## config.mk

```make
export PLATFORM = ihp-sg13g2
export DESIGN_NAME = reset_sequencer
export DESIGN_NICKNAME = d
export VERILOG_FILES = /design/src/rtl/reset_sequencer.sv
export SDC_FILE = /design/constraint.sdc
export NUM_CORES = 1
export LEC_CHECK = 0
export BUFFER_PORTS_ARGS = -buffer_cell sg13g2_buf_2
export CAP_MARGIN = 20
export CORE_ASPECT_RATIO = 0.8
export CORE_UTILIZATION = 34
export DETAILED_ROUTE_END_ITERATION = 8
export SLEW_MARGIN = 20
export SYNTH_ARGS = -nofsm -noshare
export SYNTH_HDL_FRONTEND = slang
export SYNTH_SLANG_ARGS = --single-unit
export TNS_END_PERCENT = 30
```

## constraint.sdc

```tcl
create_clock -name clk -period 2.2 [get_ports clk]
set_input_delay 0.11 -clock clk [delete_from_list [all_inputs] [get_ports clk]]
set_output_delay 0.11 -clock clk [all_outputs]
set_load 0.02 [all_outputs]
```

## src/rtl/reset_sequencer.sv

```systemverilog
// reset_sequencer: releases NUM_RST synchronous reset domains one at a time, gated by per-domain ack plus spacing.
// Ports:
//   clk       system clock
//   rst_n     asynchronous active-low reset
//   req_i     reset request, accepted after MIN_WIDTH consecutive high cycles
//   sw_req_i  single-cycle software restart pulse
//   ack_i     per-domain ready acknowledge (level)
//   rst_o     sequenced resets, asserted level = RST_POL
//   busy_o    sequence in progress
//   done_o    all domains released and acknowledged
//   err_o     sticky ack-timeout flag
// Optional: define RSTSEQ_ACK_TIMEOUT_EN to enable the ack wait timeout (TIMEOUT_CYC).
module reset_sequencer #(
  parameter int   NUM_RST     = 4,
  parameter int   HOLD_CYC    = 8,
  parameter int   STEP_DLY    = 16,
  parameter int   MIN_WIDTH   = 4,
  parameter logic RST_POL     = 1'b0,
  parameter int   TIMEOUT_CYC = 1024
) (
  input  logic               clk,
  input  logic               rst_n,
  input  logic               req_i,
  input  logic               sw_req_i,
  input  logic [NUM_RST-1:0] ack_i,
  output logic [NUM_RST-1:0] rst_o,
  output logic               busy_o,
  output logic               done_o,
  output logic               err_o
);
  localparam int IW = NUM_RST > 1 ? $clog2(NUM_RST) : 1;
  localparam logic [IW-1:0] LAST = IW'(NUM_RST - 1);
`ifdef RSTSEQ_ACK_TIMEOUT_EN
  localparam logic TO_EN = 1'b1;
`else
  localparam logic TO_EN = 1'b0;
`endif
  typedef enum logic [1:0] {ASSERT, WAIT_ACK, STEP, DONE} state_t;
  state_t             r_state;
  logic [15:0]        r_cnt;
  logic [IW-1:0]      r_idx;
  logic [NUM_RST-1:0] r_rst;
  logic               r_busy;
  logic               r_done;
  logic               r_err;
  logic [4:0]         r_req_cnt;
  logic               r_req_pulse;
  logic               w_restart;
  logic               w_to;
  logic               w_ack;
  assign w_restart = r_req_pulse | sw_req_i;
  // Timeout folds into the ack path so an expired wait behaves exactly like an ack.
  assign w_to  = TO_EN && !ack_i[r_idx] && (r_cnt == 16'(TIMEOUT_CYC - 1));
  assign w_ack = ack_i[r_idx] | w_to;
  assign rst_o  = r_rst;
  assign busy_o = r_busy;
  assign done_o = r_done;
  assign err_o  = r_err;
  // Saturating filter: one pulse when the count first hits MIN_WIDTH, none again until req_i drops.
  always_ff @(posedge clk or negedge rst_n) begin
    if (!rst_n) begin
      r_req_cnt   <= '0;
      r_req_pulse <= 1'b0;
    end else begin
      r_req_cnt   <= !req_i ? 5'd0 : (r_req_cnt == 5'(MIN_WIDTH)) ? r_req_cnt : r_req_cnt + 5'd1;
      r_req_pulse <= req_i && (r_req_cnt == 5'(MIN_WIDTH - 1));
    end
  end
  always_ff @(posedge clk or negedge rst_n) begin
    if (!rst_n) begin
      r_state <= ASSERT;
      r_cnt   <= '0;
      r_idx   <= '0;
      r_rst   <= {NUM_RST{RST_POL}};
      r_busy  <= 1'b1;
      r_done  <= 1'b0;
      r_err   <= 1'b0;
    end else if (w_restart) begin
      r_state <= ASSERT;
      r_cnt   <= '0;
      r_idx   <= '0;
      r_rst   <= {NUM_RST{RST_POL}};
      r_busy  <= 1'b1;
      r_done  <= 1'b0;
    end else begin
      case (r_state)
        ASSERT: begin
          if (r_cnt == 16'(HOLD_CYC - 1)) begin
            r_cnt    <= '0;
            r_rst[0] <= ~RST_POL;
            r_state  <= WAIT_ACK;
          end else begin
            r_cnt <= r_cnt + 16'd1;
          end
        end
        WAIT_ACK: begin
          if (w_ack) begin
            r_cnt <= '0;
            r_err <= r_err | w_to;
            if (r_idx == LAST) begin
              r_state <= DONE;
              r_busy  <= 1'b0;
              r_done  <= 1'b1;
            end else begin
              r_state <= STEP;
            end
          end else begin
            r_cnt <= r_cnt + 16'(TO_EN);
          end
        end
        STEP: begin
          if (r_cnt == 16'(STEP_DLY - 1)) begin
            r_cnt                <= '0;
            r_rst[r_idx + 1'b1]  <= ~RST_POL;
            r_idx                <= r_idx + 1'b1;
            r_state              <= WAIT_ACK;
          end else begin
            r_cnt <= r_cnt + 16'd1;
          end
        end
        default: ;
      endcase
    end
  end
endmodule

```

# Word-level counts from Yosys, hierarchy flattened
# Index checks and enable logic that the tools add are counted.
[totals]
register_bits = 32
inputBits = 8
out_inout_bits = 7
elab_cells = 76
[classes]
n_addsub = 3
n_lt_le_gt_ge = 3
eq_ne = 11
mux = 33
n_bitwise = 2
reduce_logical = 15
[op_table]
columns = ["op", "n"]
rows = [
  ["16-bit two-way mux", 4],
  ["16-bit case mux with 3 select lines", 1],
  ["16-bit by 1-bit adder with 16-bit output (second input constant)", 1],
  ["16-bit by 3-bit equality test with 1-bit output (second input constant)", 1],
  ["16-bit by 4-bit equality test with 1-bit output (second input constant)", 1],
  ["2-bit two-way mux", 7],
  ["1-bit two-way mux", 12],
  ["5-bit two-way mux", 2],
  ["2-bit nonzero test", 5],
  ["3-bit inequality test (second input constant)", 3],
  ["4-bit two-way mux", 2],
  ["2-bit by 3-bit < comparator with 1-bit output (second input constant)", 2],
  ["2-bit case mux with 3 select lines", 1],
  ["3-bit AND reduction", 2],
  ["5-bit by 1-bit adder with 5-bit output (second input constant)", 1],
  ["5-bit by 2-bit equality test with 1-bit output (second input constant)", 1],
  ["5-bit by 3-bit equality test with 1-bit output (second input constant)", 1],
  ["2-bit equality test (second input constant)", 2],
  ["4-bit OR", 1],
  ["2-bit AND reduction", 2],
  ["4-bit AND reduction", 1],
  ["4-bit nonzero test", 1],
  ["3-bit two-way mux", 1],
  ["3-bit nonzero test", 1],
  ["10 further kinds", 11],
]

# Depth between registers and ports, before layout
# Gate-level depths: netlist (run 1).
[logic_depth]
depth_word = 9
mapped_depth = 6
depth_no_buf = 4

# Least setup slack after synthesis (run 1)
# OpenSTA, ideal clock, no wires.
[synth_timing]
kind = "reg2reg"
start = "register r_cnt[4]"
end = "register r_idx[1]"
setup_time_ps = 122
arrival_ps = 868
required_ps = 2078
slack_ps = 1210
path_stages_with_launch = 5
n_path_buf = 0
period_less_slack_ps = 990
path_cell_list = "dfrbpq_1 > nor4_2 > nand3_1 > nor3_1 > mux2_1"
[synth_between]
elab_chain_len = 3
[synth_lines]
columns = ["element", "line", "rtl"]
rows = [
  ["start: declaration", "40", "logic [15:0] r_cnt;"],
  ["start signal: assignment", "93", "r_cnt <= r_cnt + 16'd1;"],
  ["start signal: assignment", "108", "r_cnt <= r_cnt + 16'(TO_EN);"],
  ["start signal: assignment", "118", "r_cnt <= r_cnt + 16'd1;"],
  ["16-bit by 4-bit equality test with 1-bit output", "112", "if (r_cnt == 16'(STEP_DLY - 1)) begin"],
  ["2-bit nonzero test (no source line)", "--", ""],
  ["2-bit AND reduction (no source line)", "--", ""],
  ["end signal: assignment", "115", "r_idx <= r_idx + 1'b1;"],
  ["end: declaration", "41", "logic [IW-1:0] r_idx;"],
]
# Every way passes these cells.
# A chain may end at the register's enable or synchronous reset.

# Worst setup path in the final report (run 1)
[layout_timing]
start = "register r_idx[0]"
end = "register r_cnt[5]"
[layout_between]
elab_chain_len = 4
[layout_lines]
columns = ["element", "line", "rtl"]
rows = [
  ["1-bit binary-select mux with 2-bit select", "54", "assign w_ack = ack_i[r_idx] | w_to;"],
  ["1-bit two-way mux (not written as such)", "54", ""],
  ["3-bit inequality test (no source line)", "--", ""],
  ["2-bit AND reduction (no source line)", "--", ""],
]
# Every way passes these cells. The select of a mux whose other input is x is not followed.

==> results of run 1 <==
## layout by cell type (no fill, tap or decap)
master,n
a21o_1,2
a21oi_1,12
a22oi_1,12
and2_1,5
and3_1,2
and4_1,3
buf_1,16
buf_2,13
buf_4,9
dfrbpq_1,32
inv_1,22
mux2_1,1
mux4_1,1
nand2_1,11
nand2_2,1
nand3_1,11
nand3b_1,5
nand4_1,15
nor2_1,11
nor2b_1,2
nor3_1,5
nor4_1,1
nor4_2,3
o21ai_1,20
or2_1,3
or3_1,1
or4_1,6
tielo,1
xnor2_1,2
xor2_1,3
## kinds of logic after synthesis
kind of cell           after synthesis
buffers and inverters               35
AND/OR/NAND/NOR                     85
AO/OA/AOI/OAI                       46
XOR/XNOR                             5
flip-flops                          32
other                                1
multiplexers                         2
## state kept, by name, indices dropped and copies added (netlist names)
signal and cells:
r_req_cnt 5, rst_o 4, r_cnt 16, done_o 1, r_state 2, r_req_pulse 1, busy_o 1, r_idx 2
## through the flow
stage          setup WS (ns)  hold WS, ns  cell area, um2  std cells
6_report               0.864       0.0888            3510        231
3_3_place_gp           0.937        0.280            3380        222
3_5_place_dp           0.899        0.283            3380        222
2_1_floorplan           1.21        0.207            3290        206
4_1_cts                0.868       0.0838            3510        231
5_1_grt                0.764       0.0692            3510        231
## power groups by stage
stage / combinational [mW] / sequential (mW) / clock (mW)
after CTS: 0.0765 / 0.820 / 0.292
after detailed placement: 0.0757 / 0.828 / 0
after floorplan: 0.0581 / 0.823 / 0
final: 0.0762 / 0.821 / 0.282
after global placement: 0.0756 / 0.828 / 0
after global routing: 0.0863 / 0.822 / 0.313
## cell usage after synthesis (2+ instances only)
cell type	n	share of area, %
dfrbpq_1	32	48
inv_1	22	3.6
o21ai_1	20	5.5
nand4_1	15	5.0
a21oi_1	12	3.3
a22oi_1	12	4.0
nand2_1	11	2.4
nand3_1	11	3.0
nor2_1	11	2.4
buf_2	8	2.2
or4_1	6	2.6
and2_1	5	1.4
nand3b_1	5	1.9
nor3_1	5	1.4
and4_1	3	1.3
nor4_2	3	2.0
or2_1	3	0.83
xor2_1	3	1.3
a21o_1	2	0.77
and3_1	2	0.77
buf_1	2	0.44
buf_4	2	0.88
nor2b_1	2	0.55
xnor2_1	2	0.88
## layout make-up
class | count | area share (%)
clock buffers | 9 | 3.72
inverters | 22 | 3.41
multi-input cells | 138 | 41.4
flip-flops and latches | 32 | 44.6
tie cells | 1 | 0.207
repair buffers | 29 | 6.66
## worst max-delay path, cell delays in order, from the launching register on
cell	delay (ns)
dfrbpq_1	0.26
mux4_1	0.32
nand2_2	0.07
buf_1	0.14
buf_1	0.20
a22oi_1	0.12
o21ai_1	0.10
## layer usage
layer,global-route usage (%),vias to the layer above,wire [um],share of wire (%)
Metal3,8.34,24,2770,50
Metal2,10.3,678,2690,49
Metal4,0,0,73,1.3
Metal5,0,-,0,0
Metal1,-,813,-,-
## how the worst min path moves through the flow
stage | start | to
3_5_place_dp | done_o | done_o
4_1_cts | rst_n | r_cnt[1]
6_report | rst_n | r_cnt[1]
3_3_place_gp | rst_o[2] | rst_o[2]
2_1_floorplan | rst_n | busy_o
5_1_grt | rst_n | r_cnt[1]
==> flow_summary.toml, run 1 <==
[global_routing]
grt_pass1_wl_um = 9420
antenna_found_initial = 0
grt_use_total_pct = 4.62
overflow = 0
grt_max_degree = 9
grt_pass1_vias = 1647

[detailed_routing]
first_iter_violations = 93
drtAntennaViolNets = 0
route.final.wire_length_um = 5530
drc_errors = 0
vias = 1515
detail_route.wl_per_cell_um = 23.9
first_pass_iters = 4
via_per_inst = 6.56

[critical_path]
regToRegSetupSlack_ns = 0.86
required_ns = 2.29
endpoint = "r_cnt[5]"
r2r_cells = 6
crit_fanout = 8
cp-end-kind = "flip-flop"
startpoint_type = "flip-flop"
cp.arrival_ns = 1.43
reg2reg_to = "r_cnt[5]"
critical_path_class = "reg -> reg"
r2r-start = "r_idx[0]"
cp-startpoint = "r_idx[0]"

[power]
clockPowerShare_pct = 23.9
pwr-share-comb_pct = 6.5
swShare_pct = 16.7
power_mw = 1.18
vdd_ir_drop_max_mv = 1.98
p_per_area_nw_per_um2 = 336
switching_power_mw = 0.197
internal-power_mw = 0.981
power_leakage_nw = 361
seq_power_share_pct = 69.6

[floorplan]
core_um2 = 9100
die-height_um = 123
die-area_um2 = 17800
pin_count = 15
fp-row-count = 22
tapCellCount = 0
dieWidth_um = 145
start_util_pct = 36.1

[clocking]
clock_tree.buffer_depth = 2
postCtsSetupBuffers = 0
cts_buffers = 9
cts_resized = 0
tritoncts = "done"
root_buffer = "buf_4"
ctsHoldBuffers = 0
cts_max_level = 3
clk_latency_ns = 0.23
clk_pin_slew_ns = 0.04
numClockSinks = 32

[place]
hpwl_um = 4110
place_congestion = 0.472
numPortBuffers = 13

[sta]
skew_ns = 0.00754
finalSetupViolCount = 0
fin_crit_sh_pct = 60.7
fin_crit_ns = 1.34
worst_slew_pin_slew_ns = 0.312
finalSetupTns_ns = 0
drv_slew = 0
grt_setup_unrepaired = "no"
hold_viol_final = 0
slew_headroom_pct = 87.6
drv_fanout = 0
fmax_mhz = 749

[synthesis]
yosys_warnings = 1
synth_compound_area_share_pct = 13.6
synth.distinct_cells = 31
synthSimpleGateAreaFrac_pct = 26.7
syn_nets = 214
yosysSeqAreaShare_pct = 47.7
synth-main-ff-cell = "dfrbpq_1"
synth_mux_area_share_pct = 1.71
synth.avg_cell_area_um2 = 16.0
syn_inst = 206
ys_ff_latch = 32
synth_xor_area_share_pct = 2.21
synth_comb_area_leader = "simple AND/OR/NAND/NOR gates"
synth_area_um2 = 3290

[cells_and_area]
layout-drive-gt1-share_pct = 11.3
nets = 241
syn_to_final_growth_pct = 6.84
final_util_pct = 38.6
multi_input_area_um2 = 1450
nFillCells = 581
seq_area_um2 = 1570
antenna_cells = 0

[flow_run]
drv_cap = 0

[status]
status = "finished clean"

[hold_path]
hold_path.class = "in -> async"
Power figures use the tool's default switching activity.
==> run 2, diff against run 1 <==
clock period = 1.2 ns   (was 2.2 ns; I/O delays follow)
==> flow_summary.toml, run 2 (synthesis results as in run 1) <==
[status]
status = "finished clean"

[sta]
fmax_mhz = 895
hold_viol_final = 0
grt_setup_unrepaired = "no"
skew_ns = 0.00585
worst_slew_pin_slew_ns = 0.232
drv_slew = 0
fin_crit_ns = 1.12
drv_fanout = 0
finalSetupViolCount = 0
fin_crit_sh_pct = 93.1
finalSetupTns_ns = 0
slew_headroom_pct = 90.8

[critical_path]
startpoint_type = "flip-flop"
crit_buf_inv = 1
cp-startpoint = "r_cnt[3]"
required_ns = 1.30
worst-path-stages = 5
cp-end-kind = "flip-flop"
max_stage_delay_ns = 0.24
r2r_cells = 5
worst_path_max_delay_cell = "dfrbpq_1"
r2r-start = "r_cnt[3]"
cp.arrival_ns = 1.22
critPathTopFamily = "simple AND/OR/NAND/NOR gates"
crit_chain = "and4_1 > buf_2 > nand4_1 > nand3b_1 > o21ai_1"
critical_path_class = "reg -> reg"
crit_fanout = 8

[detailed_routing]
drc_errors = 0
route.final.wire_length_um = 5780
detail_route.wl_per_cell_um = 23.9
vias = 1609
first_pass_iters = 4
drtAntennaViolNets = 0
via_per_inst = 6.65
first_iter_violations = 66

[floorplan]
fp-row-count = 22
pin_count = 15
core_um2 = 9100
die-height_um = 123
tapCellCount = 0
start_util_pct = 36.1
die-area_um2 = 17800
dieWidth_um = 145

[global_routing]
overflow = 0
grt_max_degree = 9
grt_pass1_wl_um = 9540
grt_use_total_pct = 4.69
antenna_found_initial = 0
grt_pass1_vias = 1642

[clocking]
clock_tree.buffer_depth = 2
postCtsSetupBuffers = 0
cts_buffers = 9
numClockSinks = 32
cts_resized = 0
root_buffer = "buf_4"
clk_latency_ns = 0.23
tritoncts = "done"
cts_max_level = 3
clk_pin_slew_ns = 0.04
ctsHoldBuffers = 0

[cells_and_area]
syn_to_final_growth_pct = 9.55
regMostFlops = "r_cnt"
final_common_cell = "dfrbpq_1"
multi_input_area_um2 = 1460
mostFrequentLayoutCells = "dfrbpq_1, buf_1, inv_1, o21ai_1, buf_2"
nets = 252
layout-drive-gt1-share_pct = 12.4
seq_area_um2 = 1570
antenna_cells = 0
largest_register_ffs = 16
nFillCells = 575

[power]
power_mw = 2.18
pwr-share-comb_pct = 6.9
seq_power_share_pct = 69.0
power_leakage_nw = 355
swShare_pct = 17.1
clockPowerShare_pct = 24.1
internal-power_mw = 1.81
switching_power_mw = 0.372
vdd_ir_drop_max_mv = 8.08
p_per_area_nw_per_um2 = 605

[flow_run]
drv_cap = 0

[hold_path]
hold_path.class = "in -> async"

[place]
hpwl_um = 4340
place_congestion = 0.470
numPortBuffers = 13
==> run 2: worst reg2reg max path, stage by stage (launching register included) <==
cell	delay, ns
dfrbpq_1	0.24
and4_1	0.23
buf_2	0.15
nand4_1	0.17
nand3b_1	0.15
o21ai_1	0.05
==> run 2: metrics by stage <==
| step | util (%) | hold slack [ns] | instance area [um2] | setup WS [ns] | std cells |
|---|---|---|---|---|---|
| 2_1_floorplan | - | 0.157 | 3290 | 0.210 | 206 |
| 5_1_grt | 39.6 | 0.0303 | 3600 | 0.0162 | 242 |
| 3_5_place_dp | 38.1 | 0.273 | 3470 | 0.0977 | 233 |
| 6_report | 39.6 | 0.0411 | 3600 | 0.0824 | 242 |
| 3_3_place_gp | 38.1 | 0.270 | 3470 | 0.110 | 233 |
| 4_1_cts | 39.5 | 0.0367 | 3600 | 0.0871 | 242 |
==> run 2: worst paths after layout <==
path	end	slack [ns]
max in group asynchronous	r_state[0]	0.81
max reg2reg	r_cnt[7]	0.08
min in group clk	busy_o	0.07
max	r_cnt[7]	0.08
min	r_req_cnt[2]	0.04
min reg2reg	rst_o[2]	0.29
==> run 2: per-layer routing <==
metal	share of wire (%)	wire [um]	GRT usage [%]
Metal2	48	2760	10.2
Metal3	51	2970	8.71
Metal4	1.0	60	0
Metal5	0	0	0
==> run 2: power by group through the flow <==
stage                     Sequential (mW)  Clock, mW  Combinational, mW
after floorplan                      1.51          0              0.106
after global placement               1.52          0              0.148
after detailed placement             1.52          0              0.149
after CTS                            1.50      0.537              0.150
after global routing                 1.50      0.581              0.169
final                                1.50      0.524              0.151
==> run 2: final cells by class <==
class                      instances  area share (%)
clock buffer                       9            3.63
inverter                          22            3.32
multi-input combinational        138            40.5
sequential                        32            43.5
tie                                1           0.202
timing repair buffer              40            8.87
==> run 3, diff against run 2 <==
CORE_UTILIZATION = 40   (was 34)
==> flow_summary.toml, run 3 (synthesis results as in run 1) <==
[status]
status = "finished clean"

[sta]
skew_ns = 0.00337
drv_fanout = 0
fin_crit_sh_pct = 90.8
drv_slew = 0
grt_setup_unrepaired = "no"
worst_slew_pin_slew_ns = 0.222
finalSetupViolCount = 0
hold_viol_final = 0
finalSetupTns_ns = 0
slew_headroom_pct = 91.2
fmax_mhz = 918
fin_crit_ns = 1.09

[cells_and_area]
final_common_cell = "dfrbpq_1"
antenna_cells = 0
layout-drive-gt1-share_pct = 13.3
largest_register_ffs = 16
regMostFlops = "r_cnt"
syn_to_final_growth_pct = 9.60
mostFrequentLayoutCells = "dfrbpq_1, inv_1, buf_1, o21ai_1, buf_2"
final_util_pct = 45.0
nets = 250

[floorplan]
core_um2 = 8000
pin_count = 15
dieWidth_um = 136
fp-row-count = 21
die-height_um = 116
tapCellCount = 0
die-area_um2 = 15800
start_util_pct = 41.1

[power]
internal-power_mw = 1.81
power_leakage_nw = 287
seq_power_share_pct = 69.4
swShare_pct = 16.6
switching_power_mw = 0.359
clockPowerShare_pct = 23.7
vdd_ir_drop_max_mv = 3.11
pwr-share-comb_pct = 7.0
p_per_area_nw_per_um2 = 601

[place]
hpwl_um = 4220
place_congestion = 0.451
numPortBuffers = 13

[clocking]
cts_max_level = 3
clk_pin_slew_ns = 0.04
root_buffer = "buf_4"
clk_latency_ns = 0.23
tritoncts = "done"
cts_buffers = 9
clock_tree.buffer_depth = 2
numClockSinks = 32

[critical_path]
required_ns = 1.30
max_stage_delay_ns = 0.30
worst_path_max_delay_cell = "mux4_1"
startpoint_type = "flip-flop"
crit_fanout = 7
cp.arrival_ns = 1.19
critical_path_class = "reg -> reg"
cp-end-kind = "flip-flop"
crit_chain = "mux4_1 > nand2_2 > buf_1 > a22oi_1 > o21ai_1"

[global_routing]
grt_max_degree = 9
grt_pass1_wl_um = 9140
grt_pass1_vias = 1612
antenna_found_initial = 0
grt_use_total_pct = 5.29
overflow = 0

[detailed_routing]
vias = 1539
first_iter_violations = 101
via_per_inst = 6.41
detail_route.wl_per_cell_um = 23.0
first_pass_iters = 4
route.final.wire_length_um = 5520
drc_errors = 0
drtAntennaViolNets = 0
wl_metal4_um = 91
dr_wl_metal3_um = 2680
drt-metal2-wl_um = 2750
dr.max_layer_used = "Metal4"

[flow_run]
drv_cap = 0

[hold_path]
hold_path.class = "in -> reg"
## run 3: changes by cell type in the layout (fill, tap and decap cells not counted)
cell,previous run,this run
buf_1,24,21
and4_1,3,1
and4_2,0,2
buf_8,0,1
nor2_1,10,11
nor2_2,1,0
## run 3: final timing paths
kind	from	end	slack, ns	cells past startpoint
worst max-delay path	r_idx[0]	r_cnt[12]	0.11	5
worst min-delay path	ack_i[3]	busy_o	0.06	3
worst max register to register	r_idx[0]	r_cnt[12]	0.11	5
worst min register to register	rst_o[2]	rst_o[2]	0.29	2
max in group asynchronous	rst_n	rst_o[0]	0.84	2
min in group asynchronous	rst_n	rst_o[1]	0.07	1
## run 3: power groups by stage
stage	sequential [mW]	clock, mW	combinational (mW)
5_1_grt	1.50	0.582	0.170
4_1_cts	1.50	0.532	0.152
6_report	1.50	0.512	0.151
3_5_place_dp	1.52	0	0.150
2_1_floorplan	1.51	0	0.106
3_3_place_gp	1.52	0	0.151
## run 3: area by class of cell
cell class              instances  area, um2
clock buffers                   9        131
repair buffers                 38        321
fillers                       490       4400
inverters                      22        120
multi-input cells             138       1460
flip-flops and latches         32       1570
tie cells                       1       7.26
## run 3: critical path: cells and delay by family (launching register included)
kind | cells | cell delay (ns)
buffers and inverters | 1 | 0.16
muxes | 1 | 0.30
DFF | 1 | 0.21
AOI/OAI and AO/OA | 2 | 0.19
and+or+nand+nor | 1 | 0.11
## run 3: through the flow
step | instances | cell area (um2) | total power, mW | hold WS [ns] | setup slack, ns
after floorplan | 206 | 3290 | 1.62 | 0.157 | 0.210
after global placement | 231 | 3470 | 1.67 | 0.278 | 0.110
after detailed placement | 231 | 3470 | 1.67 | 0.282 | 0.0918
after CTS | 240 | 3600 | 2.18 | 0.0539 | 0.0849
after global routing | 240 | 3600 | 2.25 | 0.0414 | 0.0137
final | 240 | 3600 | 2.16 | 0.0619 | 0.110
## run 3: routing by layer
layer	up-vias	global-route usage, %
Metal1	835	-
Metal2	679	11.8
Metal3	25	9.51
Metal4	0	0
Metal5	-	0
## run 3: repair_timing
action | 4_1_cts | 5_1_grt
hold buffers | 0 | 0
setup endpoints to repair | 0 | 1
resized for setup | 0 | 2
setup buffers | 0 | 0
